### src/rtl/debounce_pkg.sv
// Shared types and default timing constants for the pushbutton debouncer.
package debounce_pkg;

    typedef enum logic [1:0] {
        IDLE,
        PRESS_WAIT,
        HELD,
        RELEASE_WAIT
    } db_state_t;

    localparam int CLK_HZ      = 50000000;
    localparam int DEBOUNCE_MS = 1;

    // Converts a debounce window in milliseconds to clock cycles.
    function automatic int cyclesFromMs(input int clkHz, input int ms);
        return (clkHz / 1000) * ms;
    endfunction

endpackage

### src/rtl/sync_chain.sv
// Multi-flop metastability synchronizer for a single asynchronous bit.
// Resets to 1 so an active-low input reads as inactive.
module sync_chain #(
    parameter int STAGES = 2
) (
    input  logic clk,
    input  logic reset,
    input  logic d_i,
    output logic q_o
);

    logic [STAGES-1:0] chain_q;

    always_ff @(posedge clk or posedge reset) begin
        if (reset) begin
            chain_q <= '1;
        end else begin
            chain_q <= {chain_q[STAGES-2:0], d_i};
        end
    end

    assign q_o = chain_q[STAGES-1];

endmodule

### src/rtl/key_debouncer.sv
// Synchronizes, debounces and edge-detects one active-low pushbutton.
// Define KEY_REPEAT_EN to emit extra press pulses while the button is held.
module key_debouncer
    import debounce_pkg::*;
#(
    parameter int SYNC_STAGES     = 2,
    parameter int DEBOUNCE_CYCLES = cyclesFromMs(CLK_HZ, DEBOUNCE_MS),
    parameter int REPEAT_DELAY    = 25000000,
    parameter int REPEAT_PERIOD   = 10000000
) (
    input  logic clk,
    input  logic reset,
    input  logic key_n,
    output logic pressed,
    output logic press_pulse,
    output logic release_pulse
);

    localparam int              CNT_W   = $clog2(DEBOUNCE_CYCLES + 1);
    localparam logic [CNT_W-1:0] CNT_MAX = CNT_W'(DEBOUNCE_CYCLES);

    if (SYNC_STAGES < 2 || DEBOUNCE_CYCLES < 1 || REPEAT_DELAY < 1 || REPEAT_PERIOD < 1) begin : g_bad_params
        $error("key_debouncer: illegal parameter value");
    end

    logic             sync_raw;
    logic             sync_key;
    db_state_t        state_q, state_d;
    logic [CNT_W-1:0] cnt_q, cnt_d;
    logic             pressed_q, pressed_d;
    logic             press_pulse_q, press_pulse_d;
    logic             release_pulse_q, release_pulse_d;
    logic             repeat_fire;

    sync_chain #(
        .STAGES (SYNC_STAGES)
    ) u_sync (
        .clk   (clk),
        .reset (reset),
        .d_i   (key_n),
        .q_o   (sync_raw)
    );

    assign sync_key = ~sync_raw;

    // A change is accepted only after the synchronized key has disagreed with
    // the debounced level for a full window; any agreeing sample restarts it.
    always_comb begin
        state_d = state_q;
        cnt_d   = cnt_q;
        case (state_q)
            IDLE: begin
                cnt_d = '0;
                if (sync_key) begin
                    state_d = PRESS_WAIT;
                    cnt_d   = CNT_W'(1);
                end
            end
            PRESS_WAIT: begin
                if (!sync_key) begin
                    state_d = IDLE;
                    cnt_d   = '0;
                end else if (cnt_q == CNT_MAX) begin
                    state_d = HELD;
                    cnt_d   = '0;
                end else begin
                    cnt_d = cnt_q + 1'b1;
                end
            end
            HELD: begin
                cnt_d = '0;
                if (!sync_key) begin
                    state_d = RELEASE_WAIT;
                    cnt_d   = CNT_W'(1);
                end
            end
            RELEASE_WAIT: begin
                if (sync_key) begin
                    state_d = HELD;
                    cnt_d   = '0;
                end else if (cnt_q == CNT_MAX) begin
                    state_d = IDLE;
                    cnt_d   = '0;
                end else begin
                    cnt_d = cnt_q + 1'b1;
                end
            end
            default: begin
                state_d = IDLE;
                cnt_d   = '0;
            end
        endcase
    end

`ifdef KEY_REPEAT_EN
    localparam int REP_MAX = (REPEAT_DELAY > REPEAT_PERIOD) ? REPEAT_DELAY : REPEAT_PERIOD;
    localparam int REP_W   = $clog2(REP_MAX + 1);

    logic [REP_W-1:0] rep_cnt_q, rep_cnt_d;
    logic [REP_W-1:0] rep_target;
    logic             rep_armed_q, rep_armed_d;

    // The first repeat waits REPEAT_DELAY cycles, later ones REPEAT_PERIOD.
    // Counting only advances across HELD->HELD edges, so RELEASE_WAIT freezes it.
    always_comb begin
        rep_cnt_d   = rep_cnt_q;
        rep_armed_d = rep_armed_q;
        repeat_fire = 1'b0;
        rep_target  = rep_armed_q ? REP_W'(REPEAT_PERIOD - 1) : REP_W'(REPEAT_DELAY - 1);
        if (state_d == IDLE) begin
            rep_cnt_d   = '0;
            rep_armed_d = 1'b0;
        end else if (state_q == HELD && state_d == HELD) begin
            if (rep_cnt_q == rep_target) begin
                repeat_fire = 1'b1;
                rep_cnt_d   = '0;
                rep_armed_d = 1'b1;
            end else begin
                rep_cnt_d = rep_cnt_q + 1'b1;
            end
        end
    end

    always_ff @(posedge clk or posedge reset) begin
        if (reset) begin
            rep_cnt_q   <= '0;
            rep_armed_q <= 1'b0;
        end else begin
            rep_cnt_q   <= rep_cnt_d;
            rep_armed_q <= rep_armed_d;
        end
    end
`else
    assign repeat_fire = 1'b0;
`endif

    assign pressed_d       = (state_d == HELD) || (state_d == RELEASE_WAIT);
    assign press_pulse_d   = (pressed_d && !pressed_q) || repeat_fire;
    assign release_pulse_d = !pressed_d && pressed_q;

    always_ff @(posedge clk or posedge reset) begin
        if (reset) begin
            state_q         <= IDLE;
            cnt_q           <= '0;
            pressed_q       <= 1'b0;
            press_pulse_q   <= 1'b0;
            release_pulse_q <= 1'b0;
        end else begin
            state_q         <= state_d;
            cnt_q           <= cnt_d;
            pressed_q       <= pressed_d;
            press_pulse_q   <= press_pulse_d;
            release_pulse_q <= release_pulse_d;
        end
    end

    assign pressed       = pressed_q;
    assign press_pulse   = press_pulse_q;
    assign release_pulse = release_pulse_q;

endmodule

### config.mk
export PLATFORM = asap7
export DESIGN_NAME = key_debouncer
export DESIGN_NICKNAME = d
export VERILOG_FILES = /design/src/rtl/debounce_pkg.sv /design/src/rtl/sync_chain.sv /design/src/rtl/key_debouncer.sv
export SDC_FILE = /design/constraint.sdc
export NUM_CORES = 1
export LEC_CHECK = 0
export ABC_AREA = 0
export BUFFER_PORTS_ARGS = -buffer_cell BUFx2_ASAP7_75t_R
export CORE_MARGIN = 1.2
export CORE_UTILIZATION = 41
export CORNER = BC
export DETAILED_ROUTE_END_ITERATION = 16
export GPL_ROUTABILITY_DRIVEN = 0
export SETUP_SLACK_MARGIN = 30.0
export SKIP_CTS_REPAIR_TIMING = 1
export SLEW_MARGIN = 20
export SYNTH_ARGS = -nofsm -noshare
export SYNTH_HDL_FRONTEND = slang
export SYNTH_SLANG_ARGS = --single-unit
### constraint.sdc
# times in ps, capacitances in fF
create_clock -name clk -period 280 [get_ports clk]
set_clock_uncertainty 20 [all_clocks]
set_input_delay 70 -clock clk [delete_from_list [all_inputs] [get_ports clk]]
set_output_delay 70 -clock clk [all_outputs]
set_load 2 [all_outputs]
### asap7_excerpts/config.mk
# Some lines of asap7/config.mk
# The design's config.mk overrides what is set with ?=.
export DONT_USE_CELLS          = *x1p*_ASAP7* *xp*_ASAP7*
export DONT_USE_CELLS          += SDF* ICG*
export IO_PLACER_H             ?= M4
export IO_PLACER_V             ?= M5
export PLACE_DENSITY ?= 0.60
export MIN_ROUTING_LAYER       ?= M2
export MIN_CLK_ROUTING_LAYER   ?= M4
export MAX_ROUTING_LAYER       ?= M7
### asap7_excerpts/tech.lef
# Some lines of asap7/lef/asap7_tech_1x_201209.lef
LAYER M2
  TYPE ROUTING ;
  DIRECTION HORIZONTAL ;
  WIDTH 0.018 ;
  PITCH 0.045 0.036 ;
END M2
LAYER M3
  TYPE ROUTING ;
  DIRECTION VERTICAL ;
  PITCH 0.036 ;
  WIDTH 0.018 ;
END M3
LAYER M4
  TYPE ROUTING ;
  DIRECTION HORIZONTAL ;
  PITCH 0.048 ;
  WIDTH 0.024 ;
END M4
LAYER M5
  TYPE ROUTING ;
  DIRECTION VERTICAL ;
  PITCH 0.048 ;
  WIDTH 0.024 ;
END M5
LAYER M6
  TYPE ROUTING ;
  DIRECTION HORIZONTAL ;
  PITCH 0.064 ;
  WIDTH 0.032 ;
END M6
LAYER M7
  TYPE ROUTING ;
  DIRECTION VERTICAL ;
  PITCH 0.064 ;
  WIDTH 0.032 ;
  TYPE ROUTING ;
  DIRECTION VERTICAL ;
END M7
# Some lines of asap7/lef/asap7sc7p5t_28_R_1x_220121a.lef
SITE asap7sc7p5t
  CLASS CORE ;
  SIZE 0.054 BY 0.270 ;
END asap7sc7p5t
### asap7_excerpts/setRC.tcl
# Some lines of asap7/setRC.tcl
# Resistance in kohm and capacitance in fF, per um of wire. Final timing uses extracted values instead.
set_layer_rc -layer M2 -resistance 4.62311E-02 -capacitance 1.84542E-01
set_layer_rc -layer M3 -resistance 3.63251E-02 -capacitance 1.53955E-01
set_layer_rc -layer M4 -resistance 2.03083E-02 -capacitance 1.89434E-01
set_layer_rc -layer M5 -resistance 1.93005E-02 -capacitance 1.71593E-01
set_layer_rc -layer M6 -resistance 1.18619E-02 -capacitance 1.76146E-01
set_layer_rc -layer M7 -resistance 1.25311E-02 -capacitance 1.47030E-01
set_wire_rc -signal -resistance 3.23151E-02 -capacitance 1.73323E-01
set_wire_rc -clock -resistance 5.13971E-02 -capacitance 1.44549E-01
### asap7_excerpts/cells.lib
/* Excerpt of the cell library that the flow read, with its values unchanged. It holds, for a
   selection of cell families, the type with the most total area after synthesis (run 1). It also
   covers part of the worst setup path after synthesis (run 1). Some of that path's arcs have their
   delay table, in full. The other tables are samples, cut to their first index points. All files
   have the units and conditions of the first. Other cells, attributes and tables are omitted. */
/* asap7/lib/NLDM/asap7sc7p5t_INVBUF_RVT_FF_nldm_220122.lib.gz */
library (asap7sc7p5t_INVBUF_RVT_FF_nldm_211120) {
  delay_model : table_lookup;
  capacitive_load_unit (1,ff);
  leakage_power_unit : "1pW";
  time_unit : "1ps";
  voltage_unit : "1V";
  nom_temperature : 0;
  nom_voltage : 0.77;
  operating_conditions (PVT_0P77V_0C) {
    process : 1;
    temperature : 0;
    voltage : 0.77;
  }
  cell (INVx1_ASAP7_75t_R) {
    area : 0.04374;
    leakage_power () {
      value : 32.6162;
    }
    pin (Y) {
      direction : output;
      function : "!A";
    }
    pin (A) {
      direction : input;
      capacitance : 0.683716;
    }
  }
}
/* asap7/lib/NLDM/asap7sc7p5t_SIMPLE_RVT_FF_nldm_211120.lib.gz */
library (asap7sc7p5t_SIMPLE_RVT_FF_nldm_250407) {
  lu_table_template (delay_template_7x7) {
    variable_1 : input_net_transition;
    variable_2 : total_output_net_capacitance;
  }
  cell (AND3x2_ASAP7_75t_R) {
    area : 0.10206;
    cell_leakage_power : 87.8077;
    leakage_power () {
      value : 87.8077;
    }
    pin (Y) {
      direction : output;
      function : "(A * B * C)";
      timing () {
        related_pin : "C";
        timing_sense : positive_unate;
        timing_type : combinational;
        cell_rise (delay_template_7x7) {
          index_1 ("5, 10, 20, 40, 80, 160, 320");
          index_2 ("1.44, 2.88, 5.76, 11.52, 23.04, 46.08, 92.16");
          values ( \
            "20.8595, 23.7911, 28.6501, 37.0738, 52.7043, 83.2407, 144.086", \
            "21.5565, 24.4839, 29.3456, 37.7633, 53.3973, 83.9436, 144.774", \
            "22.8341, 25.763, 30.6164, 39.0352, 54.6688, 85.2211, 146.055", \
            "24.8464, 27.8319, 32.7705, 41.267, 56.9442, 87.4818, 148.321", \
            "27.9655, 31.0326, 36.036, 44.6269, 60.4475, 91.0697, 151.908", \
            "32.5601, 35.8158, 40.9738, 49.7267, 65.5362, 96.2103, 157.218", \
            "38.5549, 42.1204, 47.6565, 56.7682, 72.9357, 103.655, 164.643" \
          );
        }
      }
    }
    pin (A) {
      direction : input;
      capacitance : 0.654126;
    }
    pin (B) {
      direction : input;
      capacitance : 0.612335;
    }
    pin (C) {
      direction : input;
      capacitance : 0.645518;
    }
  }
  cell (NAND2x1_ASAP7_75t_R) {
    area : 0.08748;
    cell_leakage_power : 73.0228;
    leakage_power () {
      value : 73.0228;
    }
    pin (Y) {
      direction : output;
      function : "(!A) + (!B)";
      timing () {
        related_pin : "B";
        timing_sense : negative_unate;
        timing_type : combinational;
        cell_rise (delay_template_7x7) {
          index_1 ("5, 10, 20, 40, 80, 160, 320");
          index_2 ("0.72, 1.44, 2.88, 5.76, 11.52, 23.04, 46.08");
          values ( \
            "6.22961, 8.31209, 12.2772, 19.9626, 35.14, 65.3641, 125.764", \
            "7.80387, 9.91639, 13.8902, 21.6295, 36.8554, 67.1283, 127.512", \
            "10.0462, 12.84, 17.2648, 25.0184, 40.2995, 70.6058, 131.058", \
            "13.3297, 16.99, 22.7989, 31.8865, 47.2529, 77.6117, 138.115", \
            "18.2496, 23.0692, 30.6842, 42.7136, 61.0688, 91.7357, 152.261", \
            "25.8527, 32.0535, 42.1948, 58.0262, 82.2779, 119.461, 180.477", \
            "38.1517, 46.3585, 59.5284, 80.5217, 112.785, 161.697, 236.168" \
          );
        }
      }
    }
    pin (A) {
      direction : input;
      capacitance : 1.07898;
    }
    pin (B) {
      direction : input;
      capacitance : 1.08055;
    }
  }
  cell (OR3x1_ASAP7_75t_R) {
    area : 0.08748;
    cell_leakage_power : 72.8067;
    leakage_power () {
      value : 72.8067;
    }
    pin (Y) {
      direction : output;
      function : "(A) + (B) + (C)";
    }
    pin (A) {
      direction : input;
      capacitance : 0.653695;
    }
    pin (B) {
      direction : input;
      capacitance : 0.613187;
    }
    pin (C) {
      direction : input;
      capacitance : 0.646268;
    }
  }
}
/* asap7/lib/NLDM/asap7sc7p5t_SEQ_RVT_FF_nldm_220123.lib */
library (asap7sc7p5t_SEQ_RVT_FF_nldm_220123) {
  lu_table_template (delay_template_7x7) {
    variable_1 : input_net_transition;
    variable_2 : total_output_net_capacitance;
  }
  power_lut_template (passive_power_template_7x1) {
    variable_1 : input_transition_time;
  }
  cell (DFFASRHQNx1_ASAP7_75t_R) {
    area : 0.37908;
    leakage_power () {
      value : 190.671;
    }
    pin (QN) {
      direction : output;
      function : "IQN";
      timing () {
        related_pin : "CLK";
        timing_sense : non_unate;
        timing_type : rising_edge;
        cell_fall (delay_template_7x7) {
          index_1 ("5, 10, 20, 40, 80, 160, 320");
          index_2 ("0.72, 1.44, 2.88, 5.76, 11.52, 23.04, 46.08");
          values ( \
            "36.5224, 40.4407, 46.7566, 56.3899, 71.9257, 99.6584, 153.253", \
            "38.0546, 41.9779, 48.2945, 57.9249, 73.4601, 101.169, 154.744", \
            "40.8568, 44.7739, 51.0991, 60.73, 76.2625, 103.966, 157.508", \
            "45.0069, 48.9207, 55.2367, 64.8754, 80.4174, 108.155, 161.747", \
            "50.5199, 54.4289, 60.7485, 70.3828, 85.9414, 113.695, 167.257", \
            "57.7569, 61.6462, 67.9493, 77.5765, 93.1119, 120.851, 174.49", \
            "66.8251, 70.6945, 76.9778, 86.5942, 102.135, 129.85, 183.41" \
          );
        }
      }
    }
    pin (CLK) {
      direction : input;
      capacitance : 0.503152;
      internal_power () {
        when : "(!D * !RESETN * !SETN * !QN)";
        rise_power (passive_power_template_7x1) {
          index_1 ("5, 10, 20");
          values ( \
            "0.3345, 0.32966, 0.324972" \
          );
        }
      }
    }
    pin (D) {
      direction : input;
      capacitance : 0.623429;
    }
    pin (RESETN) {
      direction : input;
      capacitance : 0.802909;
    }
    pin (SETN) {
      direction : input;
      capacitance : 1.16446;
    }
    ff (IQN,IQNN) {
      clear : "!SETN";
      clocked_on : "CLK";
      next_state : "!D";
      preset : "!RESETN";
    }
  }
}
======== Word-level counts from Yosys, hierarchy flattened ========
Cells that the tools add are included.
storage, ports and cells
  flip-flop bits (word level) ............. 23
  input bits .............................. 3
  output and inout port bits .............. 3
  word-level logic and storage cells ...... 32
cells by class
  add/sub/neg operators ................... 1
  eq/ne operators ......................... 6
  mux-type cells .......................... 13
  reduce and logical (&&, ||, !) cells .... 6
operators by type and width
  operator                 number
  $pmux W16 S4             1
  $mux W16                 3
  $add A16 B1 Y16 const B  1
  $eq A16 B16 Y1 const B   1
  $mux W2                  6
  $eq A2 B2 Y1 const B     4
  $pmux W2 S4              1
  $eq A2 B1 Y1 const B     1
  $logic_and A1 B1 Y1      2
  $logic_not A1 Y1         2
  $logic_not A2 Y1         1
  $mux W1                  2
  $logic_or A1 B1 Y1       1

======== Longest topological paths before layout ========
Gate-level depths: netlist (run 1).
  word-level depth ........................ 8
  gate-level depth with buffers ........... 6
  gate-level depth less buffers ........... 5

======== Modules after synthesis ========
Synthesis (run 1) repeated with hierarchy kept, for this count alone.
unflattened totals
  cell total of the unflattened synthesis .. 104
  area total of the unflattened synthesis .. 16.009 um2
by module, submodules not included
  module         instances  cells an instance  area each (um2)  seq. area each (um2)
  key_debouncer  1          98                 14.988           7.582
  sync_chain     1          6                  1.021            0.758

======== Least setup slack after synthesis (run 1) ========
Ideal clock, no wire load.
  path type ............................... register to register
  start point ............................. register cnt_q[0]
  end point ............................... register cnt_q[13]
  setup time .............................. 14.8 ps
  arrival time ............................ 178.7 ps
  data required time ...................... 245.2 ps
  setup slack ............................. 66.5 ps
  stages on the path, launching flop included .. 6
  buffers on the path ..................... 0
  clock period less this slack ............ 213.5 ps
  cells stage by stage .................... DFFASRHQNx1 OR4x2 OR3x1 OR3x1 NAND2x1 AND3x2
between the ends
  word-level cells in the longest chain between the ends .. 4
  elaborated cells between the ends (all ways) .. 6
  classes of those cells .................. add/sub: 1; eq/ne: 1; mux: 4
RTL lines
  element                                                   line                                      RTL
  from (decl)                                               key_debouncer.sv:29                       logic [CNT_W-1:0] cnt_q, cnt_d;
  from (signal assigned)                                    key_debouncer.sv:150                      cnt_q <= cnt_d;
  $add A16 B1 Y16 / $eq A16 B16 Y1 (equally long branches)  -
  $mux W16 (*)                                              key_debouncer.sv:63, key_debouncer.sv:81
  $mux W16, on equally long branches                        key_debouncer.sv:78, key_debouncer.sv:60
  $pmux W16 S4 (*)                                          key_debouncer.sv:51                       case (state_q)
  via cnt_d[13]                                             key_debouncer.sv:29
Mark *: on every way through the listed nets, which the timed path passes. The rest lies on a longest branch.

======== Final worst setup path (run 1) ========
Ends and elaborated chain as after synthesis.

======== The excerpt's cells in the synthesized netlist (run 1) ========
cells by type
  library cell                   number  area (um2)
  DFFASRHQNx1                    22      8.340
  NAND2x1                        11      0.962
  AND3x2                         8       0.816
  OR3x1                          8       0.700
  INVx1                          11      0.481
  types not in the excerpt (15)  36      3.864
  total                          96      15.163

======== Worst setup path after synthesis (run 1), arc by arc ========
Ideal clock, no wire load.
launch
  path type ............................... register to register
  launch clock arrival .................... 0.0 ps
arcs
  library cell  timing arc  transitions   slew at the input (ps)  output load (fF)  arc delay (ps)
  DFFASRHQNx1   CLK to QN   rise to fall  0.0                     4.86              51.9
  OR4x2         A to Y      fall to fall  36.2                    5.08              43.4
  OR3x1         A to Y      fall to fall  21.8                    2.90              29.4
  OR3x1         C to Y      fall to fall  19.1                    1.68              25.5
  NAND2x1       B to Y      fall to rise  13.7                    0.65              8.4
  AND3x2        C to Y      rise to rise  13.1                    0.62              20.3
at the end point
  arrival time ............................ 178.7 ps
  data required time ...................... 245.2 ps
  setup slack ............................. 66.5 ps

==> results of run 1 <==
## layer usage
| metal | wire [um] | part of all wire | GRT usage | up-vias |
|---|---|---|---|---|
| M1 | - | - | - | 355 |
| M2 | 87 | 0.38 | 0.0861 | 534 |
| M3 | 123 | 0.54 | 0.0940 | 23 |
| M4 | 10 | 0.044 | 0.0118 | 5 |
| M5 | 5 | 0.022 | 0.0185 | 0 |
| M6 | 0 | 0 | 0 | 0 |
| M7 | 0 | 0 | 0 | - |
## registers in the layout, summed over array words and instances (netlist names)
register / cells
state_q: 1
press_pulse: 1
release_pulse: 1
cnt_q: 16
pressed: 1
u_sync.chain_q: 2
## final cells by class
class	instances	area [um^2]	area share
Sequential cell	22	8.34	0.468
Multi-Input combinational cell	61	6.15	0.345
Tap cell	42	1.22	0.0687
Tie cell	22	0.962	0.0540
Inverter	11	0.481	0.0270
Timing Repair Buffer	6	0.452	0.0253
Clock buffer	3	0.219	0.0123
## final timing paths
check / depth (start not counted) / to / from
max: 5 / cnt_q[13]$_DFF_PP0_ / cnt_q[0]$_DFF_PP0_
max in group asynchronous: 3 / cnt_q[6]$_DFF_PP0_ / reset
max reg2reg: 5 / cnt_q[13]$_DFF_PP0_ / cnt_q[0]$_DFF_PP0_
min reg2reg: 1 / u_sync.chain_q[1]$_DFF_PP1_ / u_sync.chain_q[0]$_DFF_PP1_
min in group asynchronous: 2 / cnt_q[14]$_DFF_PP0_ / reset
min: 1 / u_sync.chain_q[0]$_DFF_PP1_ / key_n
## placed cells by master, fill, tap and decap left out
cell	instances
NAND2x1	11
OR3x2	1
OA21x2	2
XOR2x2	1
AND3x1	8
OR4x2	1
AND4x1	4
OR2x2	5
AND3x2	8
OAI21x1	2
NOR2x1	2
DFFASRHQNx1	22
BUFx3	1
OR3x1	8
TIEHIx1	22
NOR3x1	1
XNOR2x2	3
INVx1	11
OR4x1	2
BUFx2	8
AND2x4	2
## worst reg2reg max path, stage by stage, from the launching register on
cell and delay [ps]:
DFFASRHQNx1 60, OR4x2 46, OR3x1 32, OR3x1 27
NAND2x1 9, AND3x2 21
## stage by stage
step	worst slack [ps]	power, W	utilization	hold slack, ps	instance area [um^2]
finish	55.2	0.000132	0.525	11.6	17.8
global route	51.6	0.000139	0.525	9.19	17.8
CTS	56.8	0.000134	0.525	10.7	17.8
detailed placement	58.9	0.0000861	0.518	11.4	17.6
global placement	61.5	0.0000860	0.518	11.1	17.6
floorplan	66.5	0.0000847	-	10.8	16.1
## power by group through the flow
stage                     sequential [W]  combinational, W   clock, W
after CTS                      0.0000726         0.0000112  0.0000503
after detailed placement       0.0000749         0.0000112          0
final                          0.0000726         0.0000112  0.0000487
after floorplan                0.0000747         0.0000100          0
after global routing           0.0000727         0.0000121  0.0000538
after global placement         0.0000749         0.0000111          0
## kinds of logic (layout without fill, tap and decap cells)
family,after synthesis,count (layout),synth area share
AOI/OAI and AO/OA,4,4,0.0288
and+or+nand+nor,53,53,0.335
xor gates and xnor gates,4,4,0.0423
buffers and inverters,12,20,0.0413
DFF,22,22,0.550
other,1,22,0.00288
==> flow_metrics.env, run 1 <==
export IMPL_yosys_warnings=1
export IMPL_die_y_um=8.48
export IMPL_crit_top_cell="OR3x1"
export IMPL_power_frac_seq=0.548
export IMPL_power_leakage_nw=7.51
export IMPL_fin_crit_ps=225
export IMPL_ctsRootBufferMaster="BUFx2"
export IMPL_rows=21
export IMPL_ir_drop_v=0.00177
export IMPL_clkSinkCount=22
export IMPL_die_area_um2=71.9
export IMPL_finalSetupViolCount=0
export IMPL_crit_fanout=7
export IMPL_die_w_um=8.48
export IMPL_firstDrtPassIters=3
export IMPL_max_stage_delay_ps=60
export IMPL_switching_share=0.332
export IMPL_setup_tns_final_ps=0
export IMPL_grt_overflow=0
export IMPL_grt_pass1_wl_um=383
export IMPL_synthToLayoutAreaGrowth_pct=17.6
export IMPL_drc=0
export IMPL_netlist_area_leader_share=0.550
export IMPL_hpwl_um=173
export IMPL_post_synth_top_count_cell="DFFASRHQNx1"
export IMPL_drv_slew=0
export IMPL_initial_core_util=0.446
export IMPL_clock_power_share=0.367
export IMPL_syn_inst=96
export IMPL_yosysUniqueCellTypes=20
export IMPL_synth_area_leaders="DFFASRHQNx1, NAND2x1, AND3x2"
export IMPL_async_flop_share=1.00
export IMPL_period_share=0.803
export IMPL_start_kind="register"
export IMPL_relSlewSlack=0.703
export IMPL_p_comb_frac=0.085
export IMPL_power_switching_w=0.0000441
export IMPL_cap_violations=0
export IMPL_hold_class="primary input to register"
export IMPL_cts_max_level=1
export IMPL_syn_area_um2=15.2
export IMPL_placedCellCount=164
export IMPL_clk_pin_slew_ps=26
export IMPL_numPortBuffers=5
export IMPL_syn_avg_cell_area_um2=0.158
export IMPL_status="completed"
export IMPL_yosys_area_top_type="DFFASRHQNx1"
export IMPL_slowest_stage="DFFASRHQNx1"
export IMPL_power_internal_w=0.0000884
export IMPL_rsz0062_at_grt="no"
export IMPL_crit_required_ps=284
export IMPL_ant_nets=0
export IMPL_fmax_mhz=4450
export IMPL_path_cells="OR4x2 -> OR3x1 -> OR3x1 -> NAND2x1 -> AND3x2"
export IMPL_synth_ff_type="DFFASRHQNx1"
export IMPL_r2r_setup_slack_ps=55
export IMPL_grt_total_usage=0.0432
export IMPL_vias=917
export IMPL_cts_buffer_depth=2
export IMPL_critPathKind="register to register"
export IMPL_drt_iter0_markers=19
export IMPL_seq_area_frac_synth=0.550
export IMPL_drive_gt1_frac=0.256
export IMPL_grt_pass1_vias=899
export IMPL_grt_max_degree=16
export IMPL_num_antenna_cells=0
export IMPL_io_pins=6
export IMPL_drt_wirelength_per_cell_um=1.35
export IMPL_cts_tree="built"
export IMPL_final_nets=130
export IMPL_wl_um=226
export IMPL_fill_cells=189
export IMPL_coreArea_um2=34.0
export IMPL_synth_seq_cells=22
export IMPL_cp_top_family="simple AND/OR/NAND/NOR gates"
export IMPL_instances_no_fill=167
export IMPL_avgViaCountPerCell=5.49
export IMPL_clock_latency_ps=34
export IMPL_worstPathArrival_ps=228
export IMPL_synth_commonest_cells="DFFASRHQNx1, INVx1, NAND2x1"
export IMPL_hold_viol=0
export IMPL_worst_path_buf_inv=0
export IMPL_cts_buffers=3
export IMPL_endpoint_kind="register"
export IMPL_power_density_nw_per_um2=7430
export IMPL_worstMarginPinSlew_ps=95.0
No activity file was read; power rests on OpenSTA's default activity.
==> inputs of run 2 (changes only) <==
clock period = 230 ps   (was 280 ps; I/O delays follow)
==> flow_metrics.env, run 2 (synthesis gave the netlist of run 1 again) <==
export IMPL_status="completed"
export IMPL_firstDrtPassIters=2
export IMPL_die_area_um2=71.9
export IMPL_ctsRootBufferMaster="BUFx2"
export IMPL_final_nets=144
export IMPL_clk_pin_slew_ps=27
export IMPL_grt_total_usage=0.0434
export IMPL_grt_overflow=0
export IMPL_cts_buffer_depth=2
export IMPL_rsz0062_at_grt="yes"
export IMPL_relSlewSlack=0.731
export IMPL_hpwl_um=176
export IMPL_synthToLayoutAreaGrowth_pct=28.2
export IMPL_crit_required_ps=232
export IMPL_ant_nets=0
export IMPL_drt_iter0_markers=30
export IMPL_power_density_nw_per_um2=9580
export IMPL_worst_slack_ps=18.1
export IMPL_cts_tree="built"
export IMPL_power_leakage_nw=9.62
export IMPL_largest_reg_flops=16
export IMPL_stdcell_area_um2=19.4
export IMPL_avgViaCountPerCell=5.45
export IMPL_drv_slew=0
export IMPL_holdWs_ps=10.5
export IMPL_max_stage_delay_ps=51
export IMPL_crit_top_cell="OR3x1"
export IMPL_num_antenna_cells=0
export IMPL_fill_cells=187
export IMPL_path_cells="OR4x2 -> OR3x1 -> OR3x1 -> NAND2x1 -> AND3x2"
export IMPL_critPathKind="register to register"
export IMPL_largestRegisters="cnt_q: 16 flops, u_sync.chain_q: 2 flops"
export IMPL_cts_buffers=3
export IMPL_hold_viol=0
export IMPL_fmax_mhz=4720
export IMPL_grt_pass1_vias=896
export IMPL_worstPathArrival_ps=214
export IMPL_start_kind="register"
export IMPL_fin_crit_ps=212
export IMPL_vias=991
export IMPL_period_share=0.921
export IMPL_grt_max_degree=15
export IMPL_drive_gt1_frac=0.343
export IMPL_rows=21
export IMPL_worst_path_buf_inv=0
export IMPL_endpoint_kind="register"
export IMPL_cts_max_level=1
export IMPL_pre_cts_slack_ps=20.2
export IMPL_coreArea_um2=34.0
export IMPL_drc=0
export IMPL_slowest_stage="DFFASRHQNx1"
export IMPL_io_pins=6
export IMPL_clkSinkCount=22
export IMPL_place_area_um2=18.0
export IMPL_die_w_um=8.48
export IMPL_crit_fanout=7
export IMPL_worstMarginPinSlew_ps=86.0
export IMPL_die_y_um=8.48
export IMPL_final_cell_mix="DFFASRHQNx1, TIEHIx1, BUFx3"
export IMPL_wl_um=247
export IMPL_initial_core_util=0.446
export IMPL_ir_drop_v=0.00252
export IMPL_grt_pass1_wl_um=384
export IMPL_drt_wirelength_per_cell_um=1.36
export IMPL_cp_top_family="simple AND/OR/NAND/NOR gates"
export IMPL_top_register="cnt_q"
export IMPL_numPortBuffers=5
export IMPL_setup_tns_final_ps=0
export IMPL_hold_class="primary input to register"
export IMPL_finalSetupViolCount=0
export IMPL_clock_latency_ps=35
export IMPL_cap_violations=0
[run 2: cell types whose count changed in the layout (fill, tap and decap cells not counted)]
cell,previous run,this run
NOR3x2,0,1
BUFx3,1,13
AND4x2,0,1
BUFx8,0,1
AND4x1,4,3
BUFx2,8,9
[run 2: path summary, 6_finish.rpt]
path / startpoint / to / slack [ps] / cells past startpoint
setup / recovery: cnt_q[3]$_DFF_PP0_ / cnt_q[13]$_DFF_PP0_ / 18 / 5
hold / removal: key_n / u_sync.chain_q[0]$_DFF_PP1_ / 10 / 2
setup reg to reg: cnt_q[3]$_DFF_PP0_ / cnt_q[13]$_DFF_PP0_ / 18 / 5
hold reg to reg: u_sync.chain_q[0]$_DFF_PP1_ / u_sync.chain_q[1]$_DFF_PP1_ / 12 / 1
max in group asynchronous: reset / cnt_q[13]$_DFF_PP0_ / 121 / 3
min in group asynchronous: reset / pressed$_DFF_PP0_ / 16 / 2
[run 2: metal layers]
| metal | vias to the layer above | global-route usage | routed length, um |
|---|---|---|---|
| M1 | 385 | - | - |
| M2 | 566 | 0.0896 | 96 |
| M3 | 30 | 0.0903 | 132 |
| M4 | 10 | 0.0136 | 11 |
| M5 | 0 | 0.0185 | 7 |
| M6 | 0 | 0 | 0 |
| M7 | - | 0 | 0 |
[run 2: stage by stage]
stage	cells	total power, W	util
2_1_floorplan	117	0.000103	-
3_3_place_gp	168	0.000106	0.529
3_5_place_dp	168	0.000106	0.529
4_1_cts	172	0.000187	0.540
5_1_grt	182	0.000193	0.572
6_report	182	0.000186	0.572
[run 2: layout make-up]
type,instances,area [um^2],area share
flip-flops and latches,22,8.34,0.429
multi-input cells,62,6.46,0.332
repair buffers,19,1.57,0.0810
well taps,42,1.22,0.0630
tie cells,22,0.962,0.0495
inverters,11,0.481,0.0248
clock buffers,4,0.394,0.0203
[run 2: worst register-to-register path, stage by stage (launching register included)]
cell	delay, ps
DFFASRHQNx1	51
OR4x2	42
OR3x1	31
OR3x1	27
NAND2x1	9
AND3x2	21
[run 2: where the power goes]
group	internal (W)	switching, W
sequential	0.0000858	0.00000201
clock	0.0000374	0.0000436
combinational	0.00000574	0.0000116
==> inputs of run 3 (changes only) <==
clock period = 235 ps   (was 230 ps; I/O delays follow)
==> flow_metrics.env, run 3 (synthesis gave the netlist of run 1 again) <==
export IMPL_drive_gt1_frac=0.303
export IMPL_instances_no_fill=174
export IMPL_switching_share=0.327
export IMPL_grt_total_usage=0.0428
export IMPL_synthToLayoutAreaGrowth_pct=22.4
export IMPL_num_antenna_cells=0
export IMPL_critPathKind="register to register"
export IMPL_ctsRootBufferMaster="BUFx2"
export IMPL_drv_slew=0
export IMPL_wl_um=221
export IMPL_setup_tns_final_ps=0
export IMPL_ir_drop_v=0.00209
export IMPL_fill_cells=184
export IMPL_start_kind="register"
export IMPL_fin_crit_ps=212
export IMPL_m3WireLength_um=117
export IMPL_largest_reg_flops=16
export IMPL_largestRegisters="cnt_q: 16 flops, u_sync.chain_q: 2 flops"
export IMPL_m2_length_um=83
export IMPL_cts_buffers=3
export IMPL_grt_pass1_vias=903
export IMPL_power_density_nw_per_um2=8560
export IMPL_coreArea_um2=34.0
export IMPL_hpwl_um=167
export IMPL_cts_max_level=1
export IMPL_vias=915
export IMPL_hold_viol=0
export IMPL_clock_latency_ps=34
export IMPL_p_comb_frac=0.103
export IMPL_period_share=0.903
export IMPL_numPortBuffers=5
export IMPL_die_area_um2=71.9
export IMPL_crit_fanout=6
export IMPL_cts_tree="built"
export IMPL_final_nets=137
export IMPL_drt_wirelength_per_cell_um=1.27
export IMPL_status="completed"
export IMPL_final_cell_mix="DFFASRHQNx1, TIEHIx1, INVx1, NAND2x1, BUFx2"
export IMPL_holdWs_ps=11.6
export IMPL_io_pins=6
export IMPL_relSlewSlack=0.841
export IMPL_worstMarginPinSlew_ps=50.7
export IMPL_clkSinkCount=22
export IMPL_placedCellCount=167
export IMPL_endpoint_kind="register"
export IMPL_top_register="cnt_q"
export IMPL_dr_wl_m4_um=14
export IMPL_clock_power_share=0.358
export IMPL_cts_buffer_depth=2
export IMPL_drc=0
export IMPL_fmax_mhz=4710
export IMPL_drt_iter0_markers=22
export IMPL_clk_pin_slew_ps=25
export IMPL_rows=21
export IMPL_grt_max_degree=23
export IMPL_grt_overflow=0
export IMPL_avgViaCountPerCell=5.26
export IMPL_cap_violations=0
export IMPL_power_internal_w=0.000107
export IMPL_hold_class="register to register"
export IMPL_worstPathArrival_ps=214
export IMPL_die_w_um=8.48
export IMPL_power_leakage_nw=8.44
export IMPL_die_y_um=8.48
export IMPL_grt_pass1_wl_um=382
export IMPL_rsz0062_at_grt="yes"
export IMPL_power_switching_w=0.0000520
export IMPL_crit_required_ps=236
export IMPL_power_frac_seq=0.539
export IMPL_ant_nets=0
export IMPL_finalSetupViolCount=0
export IMPL_initial_core_util=0.446
export IMPL_power_w=0.000159
export IMPL_firstDrtPassIters=2
==> run 3: cell types whose count changed in the layout (fill, tap and decap cells not counted) <==
cell	change
AND4x2	-1
AND4x1	+1
BUFx8	-1
NOR3x1	-1
BUFx3	-6
==> run 3: power groups by stage <==
| stage | sequential, W | combinational (W) | clock (W) |
|---|---|---|---|
| after CTS | 0.0000855 | 0.0000155 | 0.0000590 |
| after global placement | 0.0000883 | 0.0000153 | 0 |
| after floorplan | 0.0000890 | 0.0000119 | 0 |
| final | 0.0000856 | 0.0000163 | 0.0000569 |
| after global routing | 0.0000858 | 0.0000175 | 0.0000623 |
| after detailed placement | 0.0000883 | 0.0000154 | 0 |
==> run 3: stage by stage <==
step / util / area, um^2 / worst slack, ps
4_1_cts: 0.532 / 18.1 / 18.1
2_1_floorplan: - / 16.1 / 22.0
3_5_place_dp: 0.526 / 17.9 / 21.8
6_report: 0.546 / 18.6 / 22.8
5_1_grt: 0.546 / 18.6 / 19.1
3_3_place_gp: 0.526 / 17.9 / 22.7
==> run 3: layer usage <==
| metal | vias up | part of all wire | GRT usage |
|---|---|---|---|
| M1 | 368 | - | - |
| M2 | 513 | 0.38 | 0.0880 |
| M3 | 29 | 0.53 | 0.0908 |
| M4 | 5 | 0.063 | 0.0118 |
| M5 | 0 | 0.023 | 0.0185 |
| M6 | 0 | 0 | 0 |
| M7 | - | 0 | 0 |
==> run 3: critical path, stage by stage (launching register included) <==
cell and delay (ps):
DFFASRHQNx1 52, OR4x2 41, OR3x1 31, OR3x1 26
NAND2x1 9, AND3x2 20
==> run 3: cell type report <==
cell class	count	area [um^2]	share of cell area
Tap cell	42	1.22	0.0660
Multi-Input combinational cell	61	6.28	0.339
Inverter	11	0.481	0.0259
Timing Repair Buffer	13	1.05	0.0566
Tie cell	22	0.962	0.0518
Sequential cell	22	8.34	0.449
Clock buffer	3	0.219	0.0118
==> run 3: worst paths after layout <==
| check | slack (ps) | endpoint | from | cells after the start |
|---|---|---|---|---|
| max | 23 | cnt_q[13]$_DFF_PP0_ | cnt_q[2]$_DFF_PP0_ | 5 |
| min reg2reg | 12 | u_sync.chain_q[1]$_DFF_PP1_ | u_sync.chain_q[0]$_DFF_PP1_ | 1 |
| max reg2reg | 23 | cnt_q[13]$_DFF_PP0_ | cnt_q[2]$_DFF_PP0_ | 5 |
| min | 12 | u_sync.chain_q[1]$_DFF_PP1_ | u_sync.chain_q[0]$_DFF_PP1_ | 1 |
| max in group asynchronous | 145 | u_sync.chain_q[1]$_DFF_PP1_ | reset | 3 |
| min in group asynchronous | 22 | cnt_q[8]$_DFF_PP0_ | reset | 3 |
